[src/rtl/sdram_fsm_pkg.sv]
// Shared SDRAM controller definitions: state codes, pin command codes, mode register
// and default timing. Imported by the sequencer, the refresh timer and the command stage.
package sdram_fsm_pkg;

   localparam int unsigned CntW = 16;

   localparam int unsigned T_POWON_DEF    = 20000;
   localparam int unsigned T_RP_DEF       = 2;
   localparam int unsigned T_RFC_DEF      = 7;
   localparam int unsigned T_MRD_DEF      = 2;
   localparam int unsigned T_RCD_DEF      = 2;
   localparam int unsigned CL_DEF         = 3;
   localparam int unsigned BL_DEF         = 2;
   localparam int unsigned T_DAL_DEF      = 4;
   localparam int unsigned REF_PERIOD_DEF = 780;

   typedef enum logic [4:0] {
      I_POWON    = 5'd0,
      I_PRE_CMD  = 5'd1,
      I_PRE_TRP  = 5'd2,
      I_AR0_CMD  = 5'd3,
      I_AR0_TRFC = 5'd4,
      I_AR1_CMD  = 5'd5,
      I_AR1_TRFC = 5'd6,
      I_MRS_CMD  = 5'd7,
      I_TMRD     = 5'd8,
      I_DONE     = 5'd9
   } init_state_e;

   typedef enum logic [4:0] {
      S_IDLE        = 5'd0,
      S_RAS_ACTIVE  = 5'd1,
      S_TRCD        = 5'd2,
      S_RD_CMD      = 5'd3,
      S_CL          = 5'd4,
      S_RD_DATA     = 5'd5,
      S_R_PRECHARGE = 5'd6,
      S_RWAIT       = 5'd7,
      S_WR_CMD      = 5'd8,
      S_WR_DATA     = 5'd9,
      S_TDAL        = 5'd10,
      S_AR          = 5'd11,
      S_TRFC        = 5'd12
   } work_state_e;

   // {cs_n, ras_n, cas_n, we_n}
   typedef logic [3:0] cmd_t;
   localparam cmd_t CMD_INHIBIT   = 4'b1111;
   localparam cmd_t CMD_NOP       = 4'b0111;
   localparam cmd_t CMD_ACTIVE    = 4'b0011;
   localparam cmd_t CMD_READ      = 4'b0101;
   localparam cmd_t CMD_WRITE     = 4'b0100;
   localparam cmd_t CMD_BSTOP     = 4'b0110;
   localparam cmd_t CMD_PRECHARGE = 4'b0010;
   localparam cmd_t CMD_AREF      = 4'b0001;
   localparam cmd_t CMD_LMR       = 4'b0000;

   // Programmed burst writes, CL = 3, sequential, BL = 2.
   localparam logic [12:0] MODE_REGISTER = {3'b000, 1'b0, 2'b00, 3'b011, 1'b0, 3'b001};

   function automatic logic cnt_last(input logic [CntW-1:0] cnt, input int unsigned n);
      return cnt == CntW'(n - 1);
   endfunction

   function automatic logic mode_matches(input int unsigned cl, input int unsigned bl);
      return (MODE_REGISTER[6:4] == 3'(cl)) && ((32'd1 << MODE_REGISTER[2:0]) == bl);
   endfunction

   function automatic cmd_t init_cmd(input init_state_e s);
      case (s)
         I_POWON:              return CMD_INHIBIT;
         I_PRE_CMD:            return CMD_PRECHARGE;
         I_AR0_CMD, I_AR1_CMD: return CMD_AREF;
         I_MRS_CMD:            return CMD_LMR;
         default:              return CMD_NOP;
      endcase
   endfunction

   // Writes use auto-precharge; reads close the row explicitly.
   function automatic cmd_t work_cmd(input work_state_e s);
      case (s)
         S_RAS_ACTIVE:  return CMD_ACTIVE;
         S_RD_CMD:      return CMD_READ;
         S_WR_CMD:      return CMD_WRITE;
         S_R_PRECHARGE: return CMD_PRECHARGE;
         S_AR:          return CMD_AREF;
         default:       return CMD_NOP;
      endcase
   endfunction

endpackage

[src/rtl/sdram_ref_timer.sv]
// Periodic auto-refresh request generator: wrapping interval counter plus a single
// pending flag that the sequencer clears when it starts the refresh.
module sdram_ref_timer
   import sdram_fsm_pkg::*;
#(
   parameter int unsigned REF_PERIOD = REF_PERIOD_DEF
) (
   input  logic clk,
   input  logic rst,
   input  logic run_i,
   input  logic clr_i,
   output logic ref_pending_o
);

   localparam int unsigned TW = (REF_PERIOD > 1) ? $clog2(REF_PERIOD) : 1;

   logic [TW-1:0] timer_q, timer_d;
   logic          pending_q, pending_d;
   logic          wrap;

   always_comb begin
      wrap    = run_i && (timer_q == TW'(REF_PERIOD - 1));
      timer_d = timer_q;
      if (run_i) begin
         timer_d = wrap ? '0 : timer_q + 1'b1;
      end
      // A new request landing on the clear cycle must not be lost.
      pending_d = pending_q;
      if (clr_i) begin
         pending_d = 1'b0;
      end
      if (wrap) begin
         pending_d = 1'b1;
      end
   end

   always_ff @(posedge clk) begin
      if (rst) begin
         timer_q   <= '0;
         pending_q <= 1'b0;
      end else begin
         timer_q   <= timer_d;
         pending_q <= pending_d;
      end
   end

   assign ref_pending_o = pending_q;

endmodule

[src/rtl/sdram_fsm.sv]
// SDRAM sequencing core: power-up init chain, then refresh/write/read arbitration and
// row/column timing. The command stage turns the state codes into pins one cycle later.
module sdram_fsm
   import sdram_fsm_pkg::*;
#(
   parameter int unsigned T_POWON    = T_POWON_DEF,
   parameter int unsigned T_RP       = T_RP_DEF,
   parameter int unsigned T_RFC      = T_RFC_DEF,
   parameter int unsigned T_MRD      = T_MRD_DEF,
   parameter int unsigned T_RCD      = T_RCD_DEF,
   parameter int unsigned CL         = CL_DEF,
   parameter int unsigned BL         = BL_DEF,
   parameter int unsigned T_DAL      = T_DAL_DEF,
   parameter int unsigned REF_PERIOD = REF_PERIOD_DEF
) (
   input  logic       clk,
   input  logic       rst,
   input  logic       sys_wr_req,
   input  logic       sys_rd_req,
   output logic       sys_wr_ack,
   output logic       sys_rd_ack,
   output logic [4:0] init_state,
   output logic [4:0] work_state,
   output logic       sdram_r_wn,
   output logic       init_done,
   output logic       sdram_wr_en,
   output logic       sdram_rd_valid
);

   init_state_e     init_q, init_d;
   work_state_e     work_q, work_d;
   logic [CntW-1:0] cnt_q, cnt_d;
   logic            r_wn_q, r_wn_d;
   logic            wr_en_q, wr_en_d;
   logic            ref_pending;
   logic            ref_clr;
   logic            run_work;

   assign run_work = (init_q == I_DONE);

   sdram_ref_timer #(
      .REF_PERIOD(REF_PERIOD)
   ) u_ref_timer (
      .clk          (clk),
      .rst          (rst),
      .run_i        (run_work),
      .clr_i        (ref_clr),
      .ref_pending_o(ref_pending)
   );

   always_comb begin
      init_d = init_q;
      unique case (init_q)
         I_POWON:    if (cnt_last(cnt_q, T_POWON)) init_d = I_PRE_CMD;
         I_PRE_CMD:  init_d = I_PRE_TRP;
         I_PRE_TRP:  if (cnt_last(cnt_q, T_RP)) init_d = I_AR0_CMD;
         I_AR0_CMD:  init_d = I_AR0_TRFC;
         I_AR0_TRFC: if (cnt_last(cnt_q, T_RFC)) init_d = I_AR1_CMD;
         I_AR1_CMD:  init_d = I_AR1_TRFC;
         I_AR1_TRFC: if (cnt_last(cnt_q, T_RFC)) init_d = I_MRS_CMD;
         I_MRS_CMD:  init_d = I_TMRD;
         I_TMRD:     if (cnt_last(cnt_q, T_MRD)) init_d = I_DONE;
         I_DONE:     init_d = I_DONE;
         default:    init_d = I_POWON;
      endcase
   end

   always_comb begin
      work_d = work_q;
      r_wn_d = r_wn_q;
      if (!run_work) begin
         work_d = S_IDLE;
      end else begin
         unique case (work_q)
            S_IDLE: begin
               if (ref_pending) begin
                  work_d = S_AR;
               end else if (sys_wr_req) begin
                  work_d = S_RAS_ACTIVE;
                  r_wn_d = 1'b0;
               end else if (sys_rd_req) begin
                  work_d = S_RAS_ACTIVE;
                  r_wn_d = 1'b1;
               end
            end
            S_RAS_ACTIVE:  work_d = S_TRCD;
            S_TRCD: begin
               if (cnt_last(cnt_q, T_RCD - 1)) work_d = r_wn_q ? S_RD_CMD : S_WR_CMD;
            end
            S_RD_CMD:      work_d = S_CL;
            S_CL:          if (cnt_last(cnt_q, CL)) work_d = S_RD_DATA;
            S_RD_DATA:     if (cnt_last(cnt_q, BL)) work_d = S_R_PRECHARGE;
            S_R_PRECHARGE: work_d = S_RWAIT;
            S_RWAIT:       if (cnt_last(cnt_q, T_RP)) work_d = S_IDLE;
            S_WR_CMD:      work_d = (BL > 1) ? S_WR_DATA : S_TDAL;
            S_WR_DATA:     if (cnt_last(cnt_q, BL - 1)) work_d = S_TDAL;
            S_TDAL:        if (cnt_last(cnt_q, T_DAL)) work_d = S_IDLE;
            S_AR:          work_d = S_TRFC;
            S_TRFC:        if (cnt_last(cnt_q, T_RFC)) work_d = S_IDLE;
            default:       work_d = S_IDLE;
         endcase
      end
      ref_clr = (work_q == S_IDLE) && (work_d == S_AR);
   end

   // Init and work timed states never overlap, so one counter serves both.
   always_comb begin
      if ((init_d != init_q) || (work_d != work_q)) begin
         cnt_d = '0;
      end else begin
         cnt_d = cnt_q + 1'b1;
      end
      wr_en_d = (work_q == S_WR_CMD) || (work_q == S_WR_DATA);
   end

   always_ff @(posedge clk) begin
      if (rst) begin
         init_q  <= I_POWON;
         work_q  <= S_IDLE;
         cnt_q   <= '0;
         r_wn_q  <= 1'b1;
         wr_en_q <= 1'b0;
      end else begin
         init_q  <= init_d;
         work_q  <= work_d;
         cnt_q   <= cnt_d;
         r_wn_q  <= r_wn_d;
         wr_en_q <= wr_en_d;
      end
   end

   assign init_state     = init_q;
   assign work_state     = work_q;
   assign init_done      = (init_q == I_DONE);
   // Follows the grant already in S_IDLE so the address register is right in S_RAS_ACTIVE.
   assign sdram_r_wn     = r_wn_d;
   assign sys_wr_ack     = (work_q == S_WR_CMD);
   assign sys_rd_ack     = (work_q == S_RD_CMD);
   assign sdram_wr_en    = wr_en_q;
   assign sdram_rd_valid = (work_q == S_RD_DATA);

endmodule

[config.mk]
export PLATFORM = asap7
export DESIGN_NAME = sdram_fsm
export DESIGN_NICKNAME = d
export VERILOG_FILES = /design/src/rtl/sdram_fsm_pkg.sv /design/src/rtl/sdram_ref_timer.sv /design/src/rtl/sdram_fsm.sv
export SDC_FILE = /design/constraint.sdc
export NUM_CORES = 1
export LEC_CHECK = 0
export ABC_AREA = 1
export BUFFER_PORTS_ARGS = -buffer_cell BUFx2_ASAP7_75t_R
export CAP_MARGIN = 0
export CORE_MARGIN = 2
export CORE_UTILIZATION = 56
export CORNER = BC
export CTS_CLUSTER_SIZE = 40
export DETAILED_ROUTE_END_ITERATION = 10
export PLACE_DENSITY = 0.9
export SLEW_MARGIN = 20
export SYNTH_ARGS = -nofsm -noshare
export SYNTH_HDL_FRONTEND = slang
export SYNTH_HIERARCHICAL = 1
export SYNTH_MINIMUM_KEEP_SIZE = 0
export SYNTH_SLANG_ARGS = --single-unit
[constraint.sdc]
# times in ps, capacitances in fF
create_clock -name clk -period 240 [get_ports clk]
set_clock_uncertainty 15 [all_clocks]
set_input_delay 48 -clock clk [delete_from_list [all_inputs] [get_ports clk]]
set_output_delay 48 -clock clk [all_outputs]
set_load 5 [all_outputs]
==> impl_metrics.json <==
{
  "place_area_um2": 53.9,
  "root_buffer": "BUFx2",
  "holdBufCountCts": 0,
  "power_frac_comb_pct": 11.8,
  "yosys.area_share.simple_pct": 49.0,
  "numCtsBuffers": 5,
  "die_x_um": 12.9,
  "setup_slack_ps": -33.1,
  "ant_nets": 0,
  "dr_total_vias": 3467,
  "power_uw": 482,
  "critical_path.cell_chain": "NAND2x2 -> BUFx3 -> INVx3 -> AND3x1 -> OAI21x1 -> BUFx3 -> NAND2x1 -> OAI21x1 -> AOI21x1 -> NAND2x1 -> NOR2x1 -> NAND2x2 -> BUFx6f -> NOR3x1",
  "finalHoldViolCount": 0,
  "ir_drop_v": 0.00365,
  "cp_num_buf_inv": 4,
  "grt_pass1_wl_um": 1630,
  "p_leak_uw": 0.0482,
  "placedCellCount": 507,
  "drtIter0Drc": 27,
  "pre_cts_slack_ps": -21.5,
  "use_m2_pct": 13.5,
  "start_util_pct": 58.3,
  "drv_slew": 0,
  "io_pins": 20,
  "synth-xor-area-share_pct": 4.73,
  "setup_viol_count_final": 19,
  "crit_fanout": 7,
  "p_seq_share_pct": 48.6,
  "grt_max_degree": 15,
  "finalCritPeriodShare_pct": 114,
  "final_cell_area_um2": 60.0,
  "dieArea_um2": 166,
  "coreArea_um2": 76.0,
  "crit_type": "flip-flop to flip-flop",
  "cp-start-kind": "flip-flop",
  "startpoint": "work_state[1]$_SDFF_PP0_",
  "swShare_pct": 27.5,
  "layout.cells.non_filler": 551,
  "critPathTopFamily": "simple AND/OR/NAND/NOR gates",
  "tightestPinTransition_ps": 42.2,
  "rows": 32,
  "tns_ps": -512,
  "drc": 0,
  "port_buffers": 17,
  "holdCritPathClass": "primary input to flip-flop",
  "status": "complete, but fails checks",
  "synth_comb_area_leader": "simple AND/OR/NAND/NOR gates",
  "gr-usage-m3_pct": 18.0,
  "end_kind": "flip-flop",
  "rsz0062_at_grt": "true",
  "drtPass1Iterations": 2,
  "synth_compound_area_share_pct": 12.7,
  "yosys.cell_types.count": 36,
  "syn_inst": 353,
  "grt_pass1_vias": 3425,
  "via_per_inst": 6.29,
  "final_nets": 490,
  "maxCapViolations": 0,
  "hpwl_um": 698,
  "relSlewSlack_pct": 86.8,
  "yosysWarningCount": 33,
  "cp_slowest_cell": "DFFHQNx1",
  "wl_um": 1070,
  "ctsHtreeMaxLevel": 2,
  "clkLatencyLatePin_ps": 43,
  "die_h_um": 12.9,
  "synthAdderAreaFrac_pct": 0,
  "clockBufferDepth": 2,
  "track_usage_pct": 7.58,
  "crit_arrival_ps": 289,
  "routedWlPerCell_um": 1.94,
  "max_freq_mhz": 3660,
  "p_switching_uw": 133,
  "syn_area_per_cell_um2": 0.126,
  "cp_data_required_time_ps": 256,
  "finalCriticalPeriod_ps": 273,
  "tritoncts": "done",
  "syn_area_um2": 44.4,
  "hold_start": "rst",
  "num_antenna_cells": 0,
  "p_int_uw": 349,
  "ys_seq_area_share_pct": 24.3,
  "gr-usage-m4_pct": 2.20,
  "critical-path-max-stage-delay_ps": 53,
  "drive_gt1_share_pct": 51.3,
  "grt_busiest_layer": "M3",
  "violations": "negative setup slack",
  "place_congestion": 0.565,
  "rr_startpoint": "work_state[1]$_SDFF_PP0_",
  "synth-seq-cells": 37,
  "clockPowerShare_pct": 39.6,
  "cts_sinks": 37,
  "areaGrowthSynthToFinish_pct": 35.2,
  "overflow": 0,
  "pwr_density_cell_nw_per_um2": 8030,
  "clk_pin_slew_ps": 34
}
## state kept, by name, summed over array words and instances (netlist names)
| register | count |
|---|---|
| cnt_q | 16 |
| u_ref_timer/ref_pending_o | 1 |
| init_state | 4 |
| u_ref_timer/timer_q | 10 |
| work_state | 4 |
| sdram_wr_en | 1 |
| r_wn_q | 1 |
## power by group through the flow
stage	sequential (uW)	clock (uW)	combinational [uW]
4_1_cts	234	191	52.9
3_3_place_gp	244	0	45.7
5_1_grt	234	199	58.4
3_5_place_dp	244	0	46.1
6_report	234	191	56.6
2_1_floorplan	244	0	35.2
## stage by stage
stage	hold slack, ps	util (%)
6_report	6.08	78.9
5_1_grt	4.61	78.9
4_1_cts	4.51	77.4
3_5_place_dp	26.9	70.9
3_3_place_gp	26.7	70.9
2_1_floorplan	25.3	-
## cell families (layout without fill, tap and decap cells)
| logic type | Yosys count | after routing |
|---|---|---|
| simple gates | 189 | 189 |
| flops | 37 | 37 |
| compound gates | 49 | 49 |
| xor+xnor | 13 | 13 |
| buf+inv | 64 | 197 |
| other cells | 1 | 2 |
## cell usage in the layout (no fill, tap or decap), drive strengths merged
master / Yosys / routed
AND2: 12 / 12
AND3: 15 / 15
AND4: 2 / 2
AO21: 6 / 6
AO32: 1 / 1
AOI21: 14 / 14
AOI211: 2 / 2
BUF: 10 / 141
DFFHQN: 37 / 37
INV: 54 / 56
NAND2: 60 / 60
NAND3: 9 / 9
NOR2: 62 / 62
NOR3: 21 / 21
OA21: 7 / 7
OAI21: 16 / 16
OAI22: 3 / 3
OR2: 2 / 2
OR3: 2 / 2
OR4: 4 / 4
TIELO: 1 / 2
XNOR2: 2 / 2
XOR2: 11 / 11
## worst paths after layout
check             depth (start not counted)  slack [ps]                                   to
setup / recovery                         14         -33                  cnt_q[8]$_SDFF_PP0_
hold / removal                            2           6             work_state[2]$_SDFF_PP0_
setup reg to reg                         14         -33                  cnt_q[8]$_SDFF_PP0_
hold reg to reg                           1          29  u_ref_timer/timer_q[5]$_SDFFE_PP0P_
## metal layers
| metal | up-vias | wire [um] |
|---|---|---|
| M2 | 1860 | 326 |
| M1 | 1360 | - |
| M6 | 0 | 0 |
| M4 | 45 | 92 |
| M3 | 202 | 602 |
| M7 | - | 0 |
| M5 | 0 | 46 |
## cell usage after synthesis (all sizes together)
library cell  count  area, um^2
NOR3             21        4.68
AND4              2       0.204
OAI21            16        1.87
AOI21            14        1.63
NAND2            60        6.18
OR3               2       0.175
AO32              1       0.117
AOI211            2       0.350
OAI22             3       0.437
AND2             12        1.11
OR2               2       0.175
XNOR2             2       0.321
BUF              10        1.46
XOR2             11        1.78
INV              54        2.61
DFFHQN           37        10.8
OA21              7       0.714
OR4               4       0.423
AO21              6       0.525
NAND3             9        1.44
AND3             15        1.33
TIELO             1      0.0437
NOR2             62        6.01
## repair_timing
action	CTS	global route
setup buffers	27	9
gates resized for setup	31	13
pin swaps	32	17
cloned	0	0
endpoints found under the setup margin	21	20
## area by class of cell
class	instances	area, um^2
Fill cell	280	16.1
Clock buffer	6	0.802
Tap cell	64	1.87
Timing Repair Buffer	135	12.8
Inverter	54	2.80
Sequential cell	37	10.9
Clock inverter	2	0.233
Multi-Input combinational cell	251	30.5
Tie cell	2	0.0875
Power figures use the tool's default switching activity.
